[src/rtl/timestamp_timer.sv]
// timestamp_timer: prescaled timestamp counter with wrap/saturate overflow
// and independent valid/ack capture channels for event time stamping.
module timestamp_timer #(
    parameter int TIME_BITS           = 32,
    parameter int CLK_CYCLES_PER_TICK = 100,
    parameter int SATURATE            = 0,
    parameter int NUM_CAPTURE         = 2
) (
    input  logic                             clk,
    input  logic                             rst_n,
    input  logic                             en,
    input  logic                             clear,
    input  logic [NUM_CAPTURE-1:0]           capture,
    input  logic [NUM_CAPTURE-1:0]           cap_ack,
    output logic [TIME_BITS-1:0]             time_out,
    output logic                             tick,
    output logic                             overflow,
    output logic [NUM_CAPTURE*TIME_BITS-1:0] cap_time,
    output logic [NUM_CAPTURE-1:0]           cap_valid,
    output logic [NUM_CAPTURE-1:0]           cap_overrun
);
    localparam int PW = CLK_CYCLES_PER_TICK > 1 ? $clog2(CLK_CYCLES_PER_TICK) : 1;
    localparam logic [PW-1:0] PRESC_LAST = PW'(CLK_CYCLES_PER_TICK - 1);

    logic [PW-1:0]                    presc_q, presc_d;
    logic [TIME_BITS-1:0]             time_q, time_d;
    logic                             tick_q, tick_d, ovf_q, ovf_d, sat_q, sat_d;
    logic [NUM_CAPTURE*TIME_BITS-1:0] cap_time_q, cap_time_d;
    logic [NUM_CAPTURE-1:0]           cap_valid_q, cap_valid_d, cap_overrun_q, cap_overrun_d;
    logic                             last;

    assign last = presc_q == PRESC_LAST;

    always_comb begin
        presc_d = presc_q;
        time_d  = time_q;
        sat_d   = sat_q;
        tick_d  = 1'b0;
        ovf_d   = 1'b0;
        if (clear) begin
            presc_d = '0;
            time_d  = '0;
            sat_d   = 1'b0;
        end else if (en) begin
            presc_d = last ? '0 : presc_q + 1'b1;
            // At all-ones in saturate mode the increment is swallowed; overflow fires only on the first attempt.
            if (last && SATURATE != 0 && &time_q) begin
                sat_d = 1'b1;
                ovf_d = !sat_q;
            end else if (last) begin
                time_d = time_q + 1'b1;
                tick_d = 1'b1;
                ovf_d  = &time_q;
            end
        end
    end

    always_comb begin
        cap_time_d    = cap_time_q;
        cap_valid_d   = cap_valid_q;
        cap_overrun_d = cap_overrun_q & ~{NUM_CAPTURE{clear}};
        for (int i = 0; i < NUM_CAPTURE; i++) begin
            if (capture[i] && cap_valid_q[i] && !cap_ack[i]) begin
                cap_overrun_d[i] = 1'b1;
            end else if (capture[i]) begin
                cap_time_d[i*TIME_BITS +: TIME_BITS] = time_q;
                cap_valid_d[i] = 1'b1;
            end else if (cap_ack[i]) begin
                cap_valid_d[i] = 1'b0;
            end
        end
    end

    always_ff @(posedge clk or negedge rst_n) begin
        if (!rst_n) begin
            presc_q       <= '0;
            time_q        <= '0;
            tick_q        <= 1'b0;
            ovf_q         <= 1'b0;
            sat_q         <= 1'b0;
            cap_time_q    <= '0;
            cap_valid_q   <= '0;
            cap_overrun_q <= '0;
        end else begin
            presc_q       <= presc_d;
            time_q        <= time_d;
            tick_q        <= tick_d;
            ovf_q         <= ovf_d;
            sat_q         <= sat_d;
            cap_time_q    <= cap_time_d;
            cap_valid_q   <= cap_valid_d;
            cap_overrun_q <= cap_overrun_d;
        end
    end

    assign time_out    = time_q;
    assign tick        = tick_q;
    assign overflow    = ovf_q;
    assign cap_time    = cap_time_q;
    assign cap_valid   = cap_valid_q;
    assign cap_overrun = cap_overrun_q;
endmodule

[config.mk]
export PLATFORM = asap7
export DESIGN_NAME = timestamp_timer
export DESIGN_NICKNAME = d
export VERILOG_FILES = /design/src/rtl/timestamp_timer.sv
export SDC_FILE = /design/constraint.sdc
export NUM_CORES = 1
export LEC_CHECK = 0
export CAP_MARGIN = 30
export CORE_UTILIZATION = 45
export CORNER = BC
export DETAILED_ROUTE_END_ITERATION = 12
export DONT_BUFFER_PORTS = 1
export GPL_ROUTABILITY_DRIVEN = 0
export GPL_TIMING_DRIVEN = 0
export PLACE_DENSITY = 0.72
export SLEW_MARGIN = 20
export SYNTH_ARGS = -nofsm -noshare
export SYNTH_HDL_FRONTEND = slang
export SYNTH_SLANG_ARGS = --single-unit
[constraint.sdc]
# times in ps, capacitances in fF
create_clock -name clk -period 312 [get_ports clk]
set_input_delay 31.2 -clock clk [delete_from_list [all_inputs] [get_ports clk]]
set_output_delay 31.2 -clock clk [all_outputs]
set_load 2 [all_outputs]
==> flow_summary_export.csv, run 1 <==
group,metric,value,unit
outcome,run_status,"complete, no violations",
placed_design,port-buffer-count,0,
global_route,grt_pass1_vias,4884,
cells_and_area,num_antenna_cells,0,
sta,fin_tns_setup,0,ps
routing,drt_first_iter_violations,104,
setup_path,timing.rr.start,"time_out[7]",
cells_and_area,synthToLayoutAreaGrowth,13.37,%
sta,clock-skew-final,3.673,ps
hold_path,worstHoldStart,"capture[1]",
sta,grt_setup_unrepaired,"no",
sta,finalWorstPathRequiredPeriod,252.4,ps
logic_synthesis,synth.yosys.warnings,1,
global_route,grt_use_total,8.946,%
clocking,tritoncts_num_sinks,109,
cells_and_area,finish.net_count,707,
pwr,power.combinational.fraction,19.5,%
sta,finalMaxSlewViolations,0,
hold_path,worstHoldPathType,"input port to flop",
global_route,pin_count_of_the_biggest_net_entering_global_routing,110,
setup_path,worst-setup-path-type,"flop to flop",
clocking,cts-root-to-sink-buffers,2,
logic_synthesis,synth.avg_cell_area,0.1401,um^2
pwr,leakage_power_of_the_design,40.44,nW
floorplanning,start_util,46.17,%
routing,detailroute.via_count,5502,
logic_synthesis,post_synth_fa_ha_maj_area_fraction,0,%
cells_and_area,mostFrequentLayoutCell,"INVx1",
routing,route.detailed.wl_per_inst,2.144,um
sta,max_slew.worst_pin.slew,158.8,ps
routing,detail_route.vias_per_cell,6.878,
job,timing.max_cap.violations,0,
logic_synthesis,ys_async_sr_fraction,100.0,%
sta,fin_crit_share,80.88,%
placed_design,dp.cells,769,
hold_path,hold_path_end,"cap_overrun[1]",
pwr,p_sw,0.3007,mW
hold_path,hold-path-cell-count,3,
sta,relSlewSlack,50.38,%
logic_synthesis,post-synth-top-area-fraction,52.19,%
floorplanning,rows,48,
clocking,cts_setup_buffers,0,
routing,detail-route-antenna-nets,0,
routing,wl_m4,186,um
cells_and_area,stdcell_count,800,
logic_synthesis,netlist_instances,565,
pwr,share_clk_of_total_power,33.5,%
setup_path,cp_data_arrival_time,289,ps
setup_path,worst-path-max-fanout,6,
routing,remaining_design_rule_violation_count,0,
floorplanning,die_h,15.26,um
cells_and_area,layout_fillers,902,
pwr,ir_drop,0.002891,V
global_route,grt_first_pass_wirelength,2604,um
setup_path,cp-end-kind,"flop",
pwr,fin_total_pwr,0.9238,mW
logic_synthesis,area_share_of_xor_xnor_cells_in_the_synthesized_design,2.265,%
logic_synthesis,synthSimpleGateAreaFrac,22.47,%
floorplanning,ioPinCount,110,
placed_design,postPlaceCellArea,86.69,um^2
floorplanning,design.core.area,171.5,um^2
global_route,overflow,0,
logic_synthesis,ys_seq_elements,109,
sta,hold_viol_final,0,
clocking,clkTransAtPathRegs,23,ps
floorplanning,chipWidth,15.26,um
cells_and_area,final_cell_area,89.75,um^2
placed_design,dp_hpwl,1227,um
logic_synthesis,syn_std_cell_area,79.17,um^2
cells_and_area,final_layout_size_suffix_gt1_share,24.15,%
routing,m3_wirelength,832,um
logic_synthesis,synth-seq-area-share,52.19,%
routing,routed_wirelength,1715,um
logic_synthesis,synth_comb_area_leader,"simple AND/OR/NAND/NOR gates",
setup_path,cells_along_the_critical_path,"OR5x1 -> OR4x1 -> OR3x1 -> XNOR2x2 -> AND2x2",
logic_synthesis,synth_ff_type,"DFFASRHQNx1",
setup_path,regToRegSetupSlack,60,ps
logic_synthesis,synth.largest_area_cell,"DFFASRHQNx1",
setup_path,slowest_stage,"DFFASRHQNx1",
clocking,numCtsBuffers,9,
sta,setup_viol,0,
clocking,cts.root.buffer_cell,"BUFx4",
sta,maxClockFrequency,3963,MHz
logic_synthesis,synth.area.top_cells,"DFFASRHQNx1 52%, OA21x2 8.8%, NAND2x1 7.5%",
setup_path,worstSetupStartpointType,"flop",
pwr,switching_share,32.55,%
pwr,cell_internal_pwr,0.6230,mW
pwr,seq_power_share,47.1,%
routing,drtPass1Iterations,4,
clocking,insertion_delay,50,ps
clocking,htreeDepth,3,
routing,sum_of_routed_wire_segments_on_m2,614,um
clocking,cts_tree,"built",
floorplanning,die-area,233.0,um^2
cells_and_area,most-common-layout-cells,"111 x INVx1, 109 x DFFASRHQNx1, 109 x TIEHIx1, 68 x NAND2x1, 68 x OA21x2",
setup_path,cpPeakStageDelay,61,ps
logic_synthesis,fraction_of_the_mapped_netlist_area_in_compound_gates,12.78,%
clocking,hold_buf_cts,14,
setup_path,worstPathRequired,349,ps
setup_path,r2r-end,"time_out[15]",
setup_path,r2r_cells,5,
pwr,cellPowerDensity,10290,nW/um^2
logic_synthesis,ys_types,26,
final cells by class:
class / count / area [um^2] / area share [%]
Buffer: 42 / 3.251 / 3.622
Clock buffer: 14 / 1.706 / 1.901
Clock inverter: 2 / 0.1604 / 0.1787
Inverter: 111 / 4.855 / 5.409
Multi-Input combinational cell: 302 / 29.70 / 33.09
Sequential cell: 109 / 41.32 / 46.04
Tap cell: 96 / 2.799 / 3.119
Tie cell: 109 / 4.768 / 5.312
Timing Repair Buffer: 15 / 1.196 / 1.332
metrics by stage:
stage                     hold WS, ps  worst slack, ps  utilization [%]
after floorplan                 14.30            85.17                -
after global placement          22.32            68.99            50.56
after detailed placement        22.23            66.19            50.56
after CTS                       1.919            61.75            52.30
after global routing            1.661            57.09            52.35
final                           4.970            59.64            52.35
logic make-up after synthesis:
| logic type | count (synthesis) |
|---|---|
| buffers and inverters | 153 |
| AOI/OAI and AO/OA | 98 |
| xor gates and xnor gates | 11 |
| other | 1 |
| and+or+nand+nor | 193 |
| DFF | 109 |
cells in the mapped netlist (all sizes together) (8+ instances only):
library cell	count
XNOR2	10
OR5	11
OR2	8
OR3	28
AND3	19
BUF	42
OR4	22
NOR2	19
AO21	15
DFFASRHQN	109
OAI21	11
NAND2	68
AND2	11
INV	111
OA21	68
how the worst max path moves through the flow:
stage	startpoint	to	slack, ps	cells past startpoint
floorplan	time_out[2]	time_out[18]	85	6
global placement	time_out[7]	time_out[15]	69	5
detailed placement	time_out[7]	time_out[15]	66	5
CTS	time_out[7]	time_out[15]	62	5
global route	time_out[7]	time_out[15]	57	5
finish	time_out[7]	time_out[15]	60	5
critical path: cells and delay by family, from the launching register on:
family / cells / cell delay [ps]
flip-flops: 1 / 61
AND/OR/NAND/NOR: 4 / 149
XOR/XNOR: 1 / 26
routing by layer:
metal  vias up  global-route usage (%)  share of wire [%]
M1        1947                       -                  -
M2        3063                   19.95                 36
M3         403                   18.17                 49
M4          89                   2.903                 11
M5           0                   2.788                4.8
M6           0                       0                  0
M7           -                       0                  0
power by group through the flow:
stage	registers, mW	clock network (mW)	logic, mW
global route	0.437	0.328	0.190
detailed placement	0.447	0	0.164
CTS	0.435	0.312	0.181
finish	0.435	0.309	0.180
floorplan	0.445	0	0.147
global placement	0.446	0	0.163
flip-flops by register name, summed over array words and instances (netlist names):
signal	cells
time_out	32
cap_overrun	2
tick	1
presc_q	7
cap_valid	2
overflow	1
cap_time	64
(Power assumes the default switching activity.)
==> inputs of run 2 (changes only) <==
- ABC_AREA: default -> 1
- clock period: 312 -> 240 ps (I/O delays scaled with it)
==> flow_summary_export.csv, run 2 <==
group,metric,value,unit
global_route,grt_pass1_vias,5370,
placed_design,dp_hpwl,1319,um
logic_synthesis,syn_std_cell_area,86.66,um^2
setup_path,cp-end-kind,"flop",
sta,fin_crit_share,90.26,%
clocking,cts_setup_buffers,0,
cells_and_area,area.sequential,41.32,um^2
hold_path,worstHoldStart,"capture[0]",
floorplanning,die_h,15.88,um
routing,wl_m4,168,um
setup_path,critical_path.most_common_cell,"NOR2x2",
clocking,cts-root-to-sink-buffers,2,
cells_and_area,multiInputGateArea,37.66,um^2
floorplanning,ioPinCount,110,
setup_path,worstPathRequired,277,ps
global_route,overflow,0,
sta,setup_viol,0,
placed_design,port-buffer-count,0,
setup_path,cp_data_arrival_time,254,ps
clocking,htreeDepth,3,
sta,hold_viol_final,0,
pwr,ir_drop,0.004308,V
floorplanning,design.core.area,190.4,um^2
setup_path,worst-setup-path-type,"flop to flop",
cells_and_area,synthToLayoutAreaGrowth,12.85,%
logic_synthesis,area_share_of_xor_xnor_cells_in_the_synthesized_design,1.110,%
logic_synthesis,netlist_instances,629,
sta,maxClockFrequency,4616,MHz
sta,hold_slack,7.333,ps
setup_path,worst-path-buf-inv,1,
outcome,run_status,"complete, no violations",
sta,grt_setup_unrepaired,"no",
sta,fin_tns_setup,0,ps
floorplanning,chipWidth,15.88,um
sta,clock-skew-final,4.061,ps
setup_path,cpPeakStageDelay,57,ps
pwr,fin_total_pwr,0.8758,mW
cells_and_area,largest_register_ffs,64,
routing,detail_route.vias_per_cell,6.475,
routing,drt_first_iter_violations,121,
sta,max_slew.worst_pin.slew,196.6,ps
setup_path,slowest_stage,"DFFASRHQNx1",
logic_synthesis,ys_types,32,
routing,routed_wirelength,1765,um
setup_path,worst_setup_path_startpoint,"presc_q[0]",
logic_synthesis,synth.largest_area_cell,"DFFASRHQNx1",
cells_and_area,final_cell_area,97.80,um^2
global_route,grt_first_pass_wirelength,2770,um
logic_synthesis,post-synth-top-area-fraction,47.68,%
clocking,cts_tree,"built",
cells_and_area,finish.net_count,777,
global_route,grt_use_total,8.733,%
sta,finalMaxSlewViolations,0,
floorplanning,rows,51,
routing,detailroute.via_count,5666,
logic_synthesis,synthSimpleGateAreaFrac,27.54,%
logic_synthesis,synth-seq-area-share,47.68,%
clocking,insertion_delay,51,ps
routing,sum_of_routed_wire_segments_on_m2,651,um
pwr,cellPowerDensity,8955,nW/um^2
logic_synthesis,most_frequently_used_cell_type_in_the_post_synthesis_netlist,"NOR2x1",
setup_path,path_delay_family,"simple AND/OR/NAND/NOR gates",
floorplanning,die-area,252.1,um^2
placed_design,postPlaceCellArea,94.36,um^2
cells_and_area,mostFrequentLayoutCell,"NOR2x1",
routing,route.detailed.wl_per_inst,2.017,um
routing,remaining_design_rule_violation_count,0,
logic_synthesis,fraction_of_the_mapped_netlist_area_in_compound_gates,14.80,%
logic_synthesis,synth_comb_area_leader,"simple AND/OR/NAND/NOR gates",
cells_and_area,num_antenna_cells,0,
job,timing.max_cap.violations,0,
cells_and_area,most-common-layout-cells,"123 x NOR2x1, 111 x INVx1, 109 x DFFASRHQNx1, 109 x TIEHIx1, 73 x AO21x1",
cells_and_area,layout_fillers,1011,
routing,m3_wirelength,886,um
logic_synthesis,synth.area.top_cells,"DFFASRHQNx1 48%, NOR2x1 12%, AO21x1 7.4%",
clocking,tritoncts_num_sinks,109,
clocking,clkTransAtPathRegs,23,ps
logic_synthesis,synth.yosys.warnings,1,
logic_synthesis,synth.cells.most_frequent,"123 x NOR2x1, 111 x INVx1, 109 x DFFASRHQNx1",
cells_and_area,final_layout_size_suffix_gt1_share,16.69,%
logic_synthesis,synth.avg_cell_area,0.1378,um^2
sta,relSlewSlack,38.56,%
routing,drtPass1Iterations,4,
hold_path,worstHoldPathType,"input port to flop",
logic_synthesis,post_synth_fa_ha_maj_area_fraction,0,%
setup_path,cells_along_the_critical_path,"NOR2x2 -> INVx4 -> NOR2x2 -> AOI21x1 -> NOR3x2 -> AND2x4 -> NOR2x2",
global_route,pin_count_of_the_biggest_net_entering_global_routing,110,
sta,finalWorstPathRequiredPeriod,216.6,ps
routing,detail-route-antenna-nets,0,
pwr,leakage_power_of_the_design,41.79,nW
clocking,cts.root.buffer_cell,"BUFx4",
floorplanning,start_util,45.53,%
clocking,numCtsBuffers,9,
clocking,hold_buf_cts,19,
logic_synthesis,ys_async_sr_fraction,100.0,%
logic_synthesis,ys_seq_elements,109,
setup_path,worst-path-max-fanout,10,
setup_path,worstSetupStartpointType,"flop",
logic_synthesis,synth_ff_type,"DFFASRHQNx1",
setup_path,timing.rr.start,"presc_q[0]",
run 2: changes by cell type after synthesis, moves of 8 or more:
cell | previous run | this run
OA21x2 | 68 | 10
AND3x1 | 18 | 7
NOR2x1 | 19 | 123
XNOR2x2 | 8 | 0
NAND2x2 | 0 | 11
OR4x1 | 22 | 2
OR3x1 | 28 | 0
AOI21x1 | 0 | 16
OR5x1 | 11 | 2
BUFx2 | 39 | 17
AO21x1 | 15 | 73
NOR2x2 | 0 | 17
NAND2x1 | 68 | 56
run 2: area by class of cell:
cell class	instances	share of cell area, %
clock inverters	2	0.1789
plain buffers	24	2.132
multi-input cells	374	38.51
well taps	102	3.041
flip-flops and latches	109	42.25
clock buffers	13	1.670
repair buffers	21	1.670
tie cells	109	4.875
inverters	121	5.680
run 2: final timing paths:
check	endpoint	slack [ps]	depth (start not counted)
worst max-delay path	time_out[25]	23	7
worst min-delay path	cap_valid[0]	7	4
worst max register to register	time_out[25]	23	7
worst min register to register	time_out[12]	47	1
max in group asynchronous	presc_q[1]	173	3
min in group asynchronous	cap_time[34]	8	3
run 2: worst min-delay path, cell delays in order:
cell,delay [ps]
BUFx2,11
BUFx2,13
AO21x1,12
BUFx2,13
run 2: metrics by stage:
| stage | std cells | util [%] | worst slack [ps] |
|---|---|---|---|
| after floorplan | 737 | - | 48.29 |
| after global placement | 839 | 49.57 | 30.60 |
| after detailed placement | 839 | 49.57 | 28.48 |
| after CTS | 873 | 51.30 | 24.68 |
| after global routing | 875 | 51.38 | 19.32 |
| final | 875 | 51.38 | 23.39 |
run 2: power breakdown:
| group | switching, mW | internal, mW | leakage [nW] |
|---|---|---|---|
| clock network | 0.222 | 0.176 | 1.47 |
| logic | 0.0779 | 0.0217 | 29.4 |
| registers | 0.00289 | 0.376 | 10.9 |
run 2: layer usage:
layer | vias to the layer above | GRT usage [%] | share of wire, %
M3 | 357 | 17.97 | 50
M4 | 76 | 2.772 | 9.5
M2 | 3152 | 19.87 | 37
M5 | 0 | 2.155 | 3.3
M7 | - | 0 | 0
M6 | 0 | 0 | 0
M1 | 2081 | - | -
run 2: logic make-up (layout without fill, tap and decap cells):
kind of cell              count (synthesis)  in the layout
DFF                                     109            109
other                                     1            109
and+or+nand+nor                         241            241
buffers and inverters                   145            181
AOI/OAI and AO/OA                       127            127
xor gates and xnor gates                  6              6
==> inputs of run 3 (changes only) <==
- CORE_UTILIZATION: 45 -> 40
- PLACE_DENSITY: 0.72 -> 0.67
==> flow_summary_export.csv, run 3 (synthesized netlist as in run 2, its figures left out) <==
group,metric,value,unit
routing,sum_of_routed_wire_segments_on_m2,713,um
clocking,cts_setup_buffers,0,
cells_and_area,synthToLayoutAreaGrowth,13.10,%
routing,routed_wirelength,1745,um
setup_path,worst-path-max-fanout,10,
floorplanning,design.core.area,214.2,um^2
cells_and_area,mostFrequentLayoutCell,"NOR2x1",
clocking,clkTransAtPathRegs,24,ps
floorplanning,rows,54,
pwr,p_sw,0.3063,mW
clocking,numCtsBuffers,9,
floorplanning,chipWidth,16.72,um
clocking,cts.root.buffer_cell,"BUFx4",
pwr,seq_power_share,43.7,%
pwr,share_clk_of_total_power,44.8,%
hold_path,worstHoldPathType,"input port to flop",
setup_path,timing.rr.start,"presc_q[0]",
placed_design,port-buffer-count,0,
routing,detail-route-antenna-nets,0,
setup_path,cpPeakStageDelay,57,ps
setup_path,cp_data_arrival_time,253,ps
floorplanning,ioPinCount,110,
sta,grt_setup_unrepaired,"no",
sta,max_slew.worst_pin.slew,195.8,ps
outcome,run_status,"complete, no violations",
global_route,grt_pass1_vias,5098,
sta,finalMaxSlewViolations,0,
floorplanning,die-area,279.5,um^2
cells_and_area,final_layout_size_suffix_gt1_share,16.90,%
setup_path,cp-end-kind,"flop",
setup_path,worstSetupStartpointType,"flop",
hold_path,worstHoldStart,"capture[0]",
setup_path,slowest_stage,"DFFASRHQNx1",
clocking,insertion_delay,50,ps
sta,finalWorstPathRequiredPeriod,216.4,ps
sta,maxClockFrequency,4621,MHz
sta,fin_crit_share,90.16,%
global_route,pin_count_of_the_biggest_net_entering_global_routing,98,
global_route,grt_use_total,7.664,%
pwr,ir_drop,0.002599,V
routing,route.detailed.wl_per_inst,1.976,um
global_route,overflow,0,
sta,setup_ws,23.60,ps
cells_and_area,most-common-layout-cells,"123 x NOR2x1, 111 x INVx1, 109 x DFFASRHQNx1, 109 x TIEHIx1, 73 x AO21x1",
setup_path,critical_path.most_common_cell,"NOR2x2",
routing,m3_wirelength,817,um
job,timing.max_cap.violations,0,
pwr,cell_internal_pwr,0.5608,mW
sta,hold_viol_final,0,
pwr,fin_total_pwr,0.8672,mW
sta,fin_tns_setup,0,ps
placed_design,dp_hpwl,1293,um
floorplanning,die_h,16.72,um
clocking,hold_buf_cts,21,
cells_and_area,num_antenna_cells,0,
sta,clock-skew-final,3.764,ps
clocking,cts_tree,"built",
setup_path,worst_setup_path_startpoint,"presc_q[0]",
routing,detailroute.via_count,5597,
setup_path,cells_along_the_critical_path,"NOR2x2 -> INVx4 -> NOR2x2 -> AOI21x1 -> NOR3x2 -> AND2x4 -> NOR2x2",
routing,remaining_design_rule_violation_count,0,
pwr,cellPowerDensity,8847,nW/um^2
routing,drtPass1Iterations,3,
sta,setup_viol,0,
pwr,leakage_power_of_the_design,41.74,nW
routing,highest-signal-layer,"M5",
pwr,power.combinational.fraction,11.5,%
floorplanning,start_util,40.47,%
sta,relSlewSlack,38.81,%
setup_path,worst-setup-path-type,"flop to flop",
placed_design,place_worst_setup_slack,27.71,ps
global_route,grt_first_pass_wirelength,2732,um
clocking,htreeDepth,3,
routing,wl_m4,157,um
cells_and_area,largest_register_ffs,64,
clocking,cts-root-to-sink-buffers,2,
clocking,tritoncts_num_sinks,109,
routing,drt_first_iter_violations,104,
pwr,switching_share,35.32,%
cells_and_area,finish.net_count,778,
routing,detail_route.vias_per_cell,6.339,
setup_path,worstPathRequired,277,ps
run 3: changes by cell type in the layout (fill, tap and decap cells not counted), sizes merged:
cell / delta
BUF: +2
run 3: per-layer routing:
metal / track usage, % / up-vias
M2: 17.95 / 3174
M7: 0 / -
M1: - / 2084
M6: 0 / 0
M5: 2.126 / 0
M4: 2.848 / 68
M3: 14.74 / 271
run 3: through the flow:
step                      area [um^2]  util [%]  hold slack (ps)  instances
after floorplan                 91.39         -            7.097        737
after global placement          94.54     44.14            14.97        845
after detailed placement        94.54     44.14            15.08        845
after CTS                       97.95     45.74            2.572        882
after global routing            98.02     45.77            3.714        883
final                           98.02     45.77            7.129        883
run 3: worst max-delay path, delay by kind of cell (launching register included):
| kind | cells | cell delay [ps] |
|---|---|---|
| buffers and inverters | 1 | 11 |
| AND/OR/NAND/NOR | 5 | 87 |
| flip-flops | 1 | 57 |
| AO/OA/AOI/OAI | 1 | 43 |
run 3: cell type report:
| cell class | instances | area [um^2] |
|---|---|---|
| Tie cell | 109 | 4.768 |
| Tap cell | 108 | 3.149 |
| Clock buffer | 14 | 1.589 |
| Fill cell | 1171 | 116.1 |
| Multi-Input combinational cell | 374 | 37.66 |
| Buffer | 24 | 2.085 |
| Sequential cell | 109 | 41.32 |
| Clock inverter | 2 | 0.1895 |
| Inverter | 121 | 5.555 |
| Timing Repair Buffer | 22 | 1.706 |
run 3: worst paths after layout:
kind	to	slack [ps]	cells past startpoint
min in group asynchronous	presc_q[1]	7	4
worst max-delay path	time_out[25]	24	7
worst max register to register	time_out[25]	24	7
worst min register to register	time_out[12]	47	1
worst min-delay path	cap_valid[0]	7	4
max in group asynchronous	cap_time[59]	165	4
run 3: power groups by stage:
stage / clock network, mW / logic (mW) / registers [mW]
final: 0.389 / 0.0998 / 0.379
after global routing: 0.414 / 0.106 / 0.379
after CTS: 0.397 / 0.0993 / 0.379
after global placement: 0 / 0.0760 / 0.392
after detailed placement: 0 / 0.0761 / 0.392
after floorplan: 0 / 0.0662 / 0.392
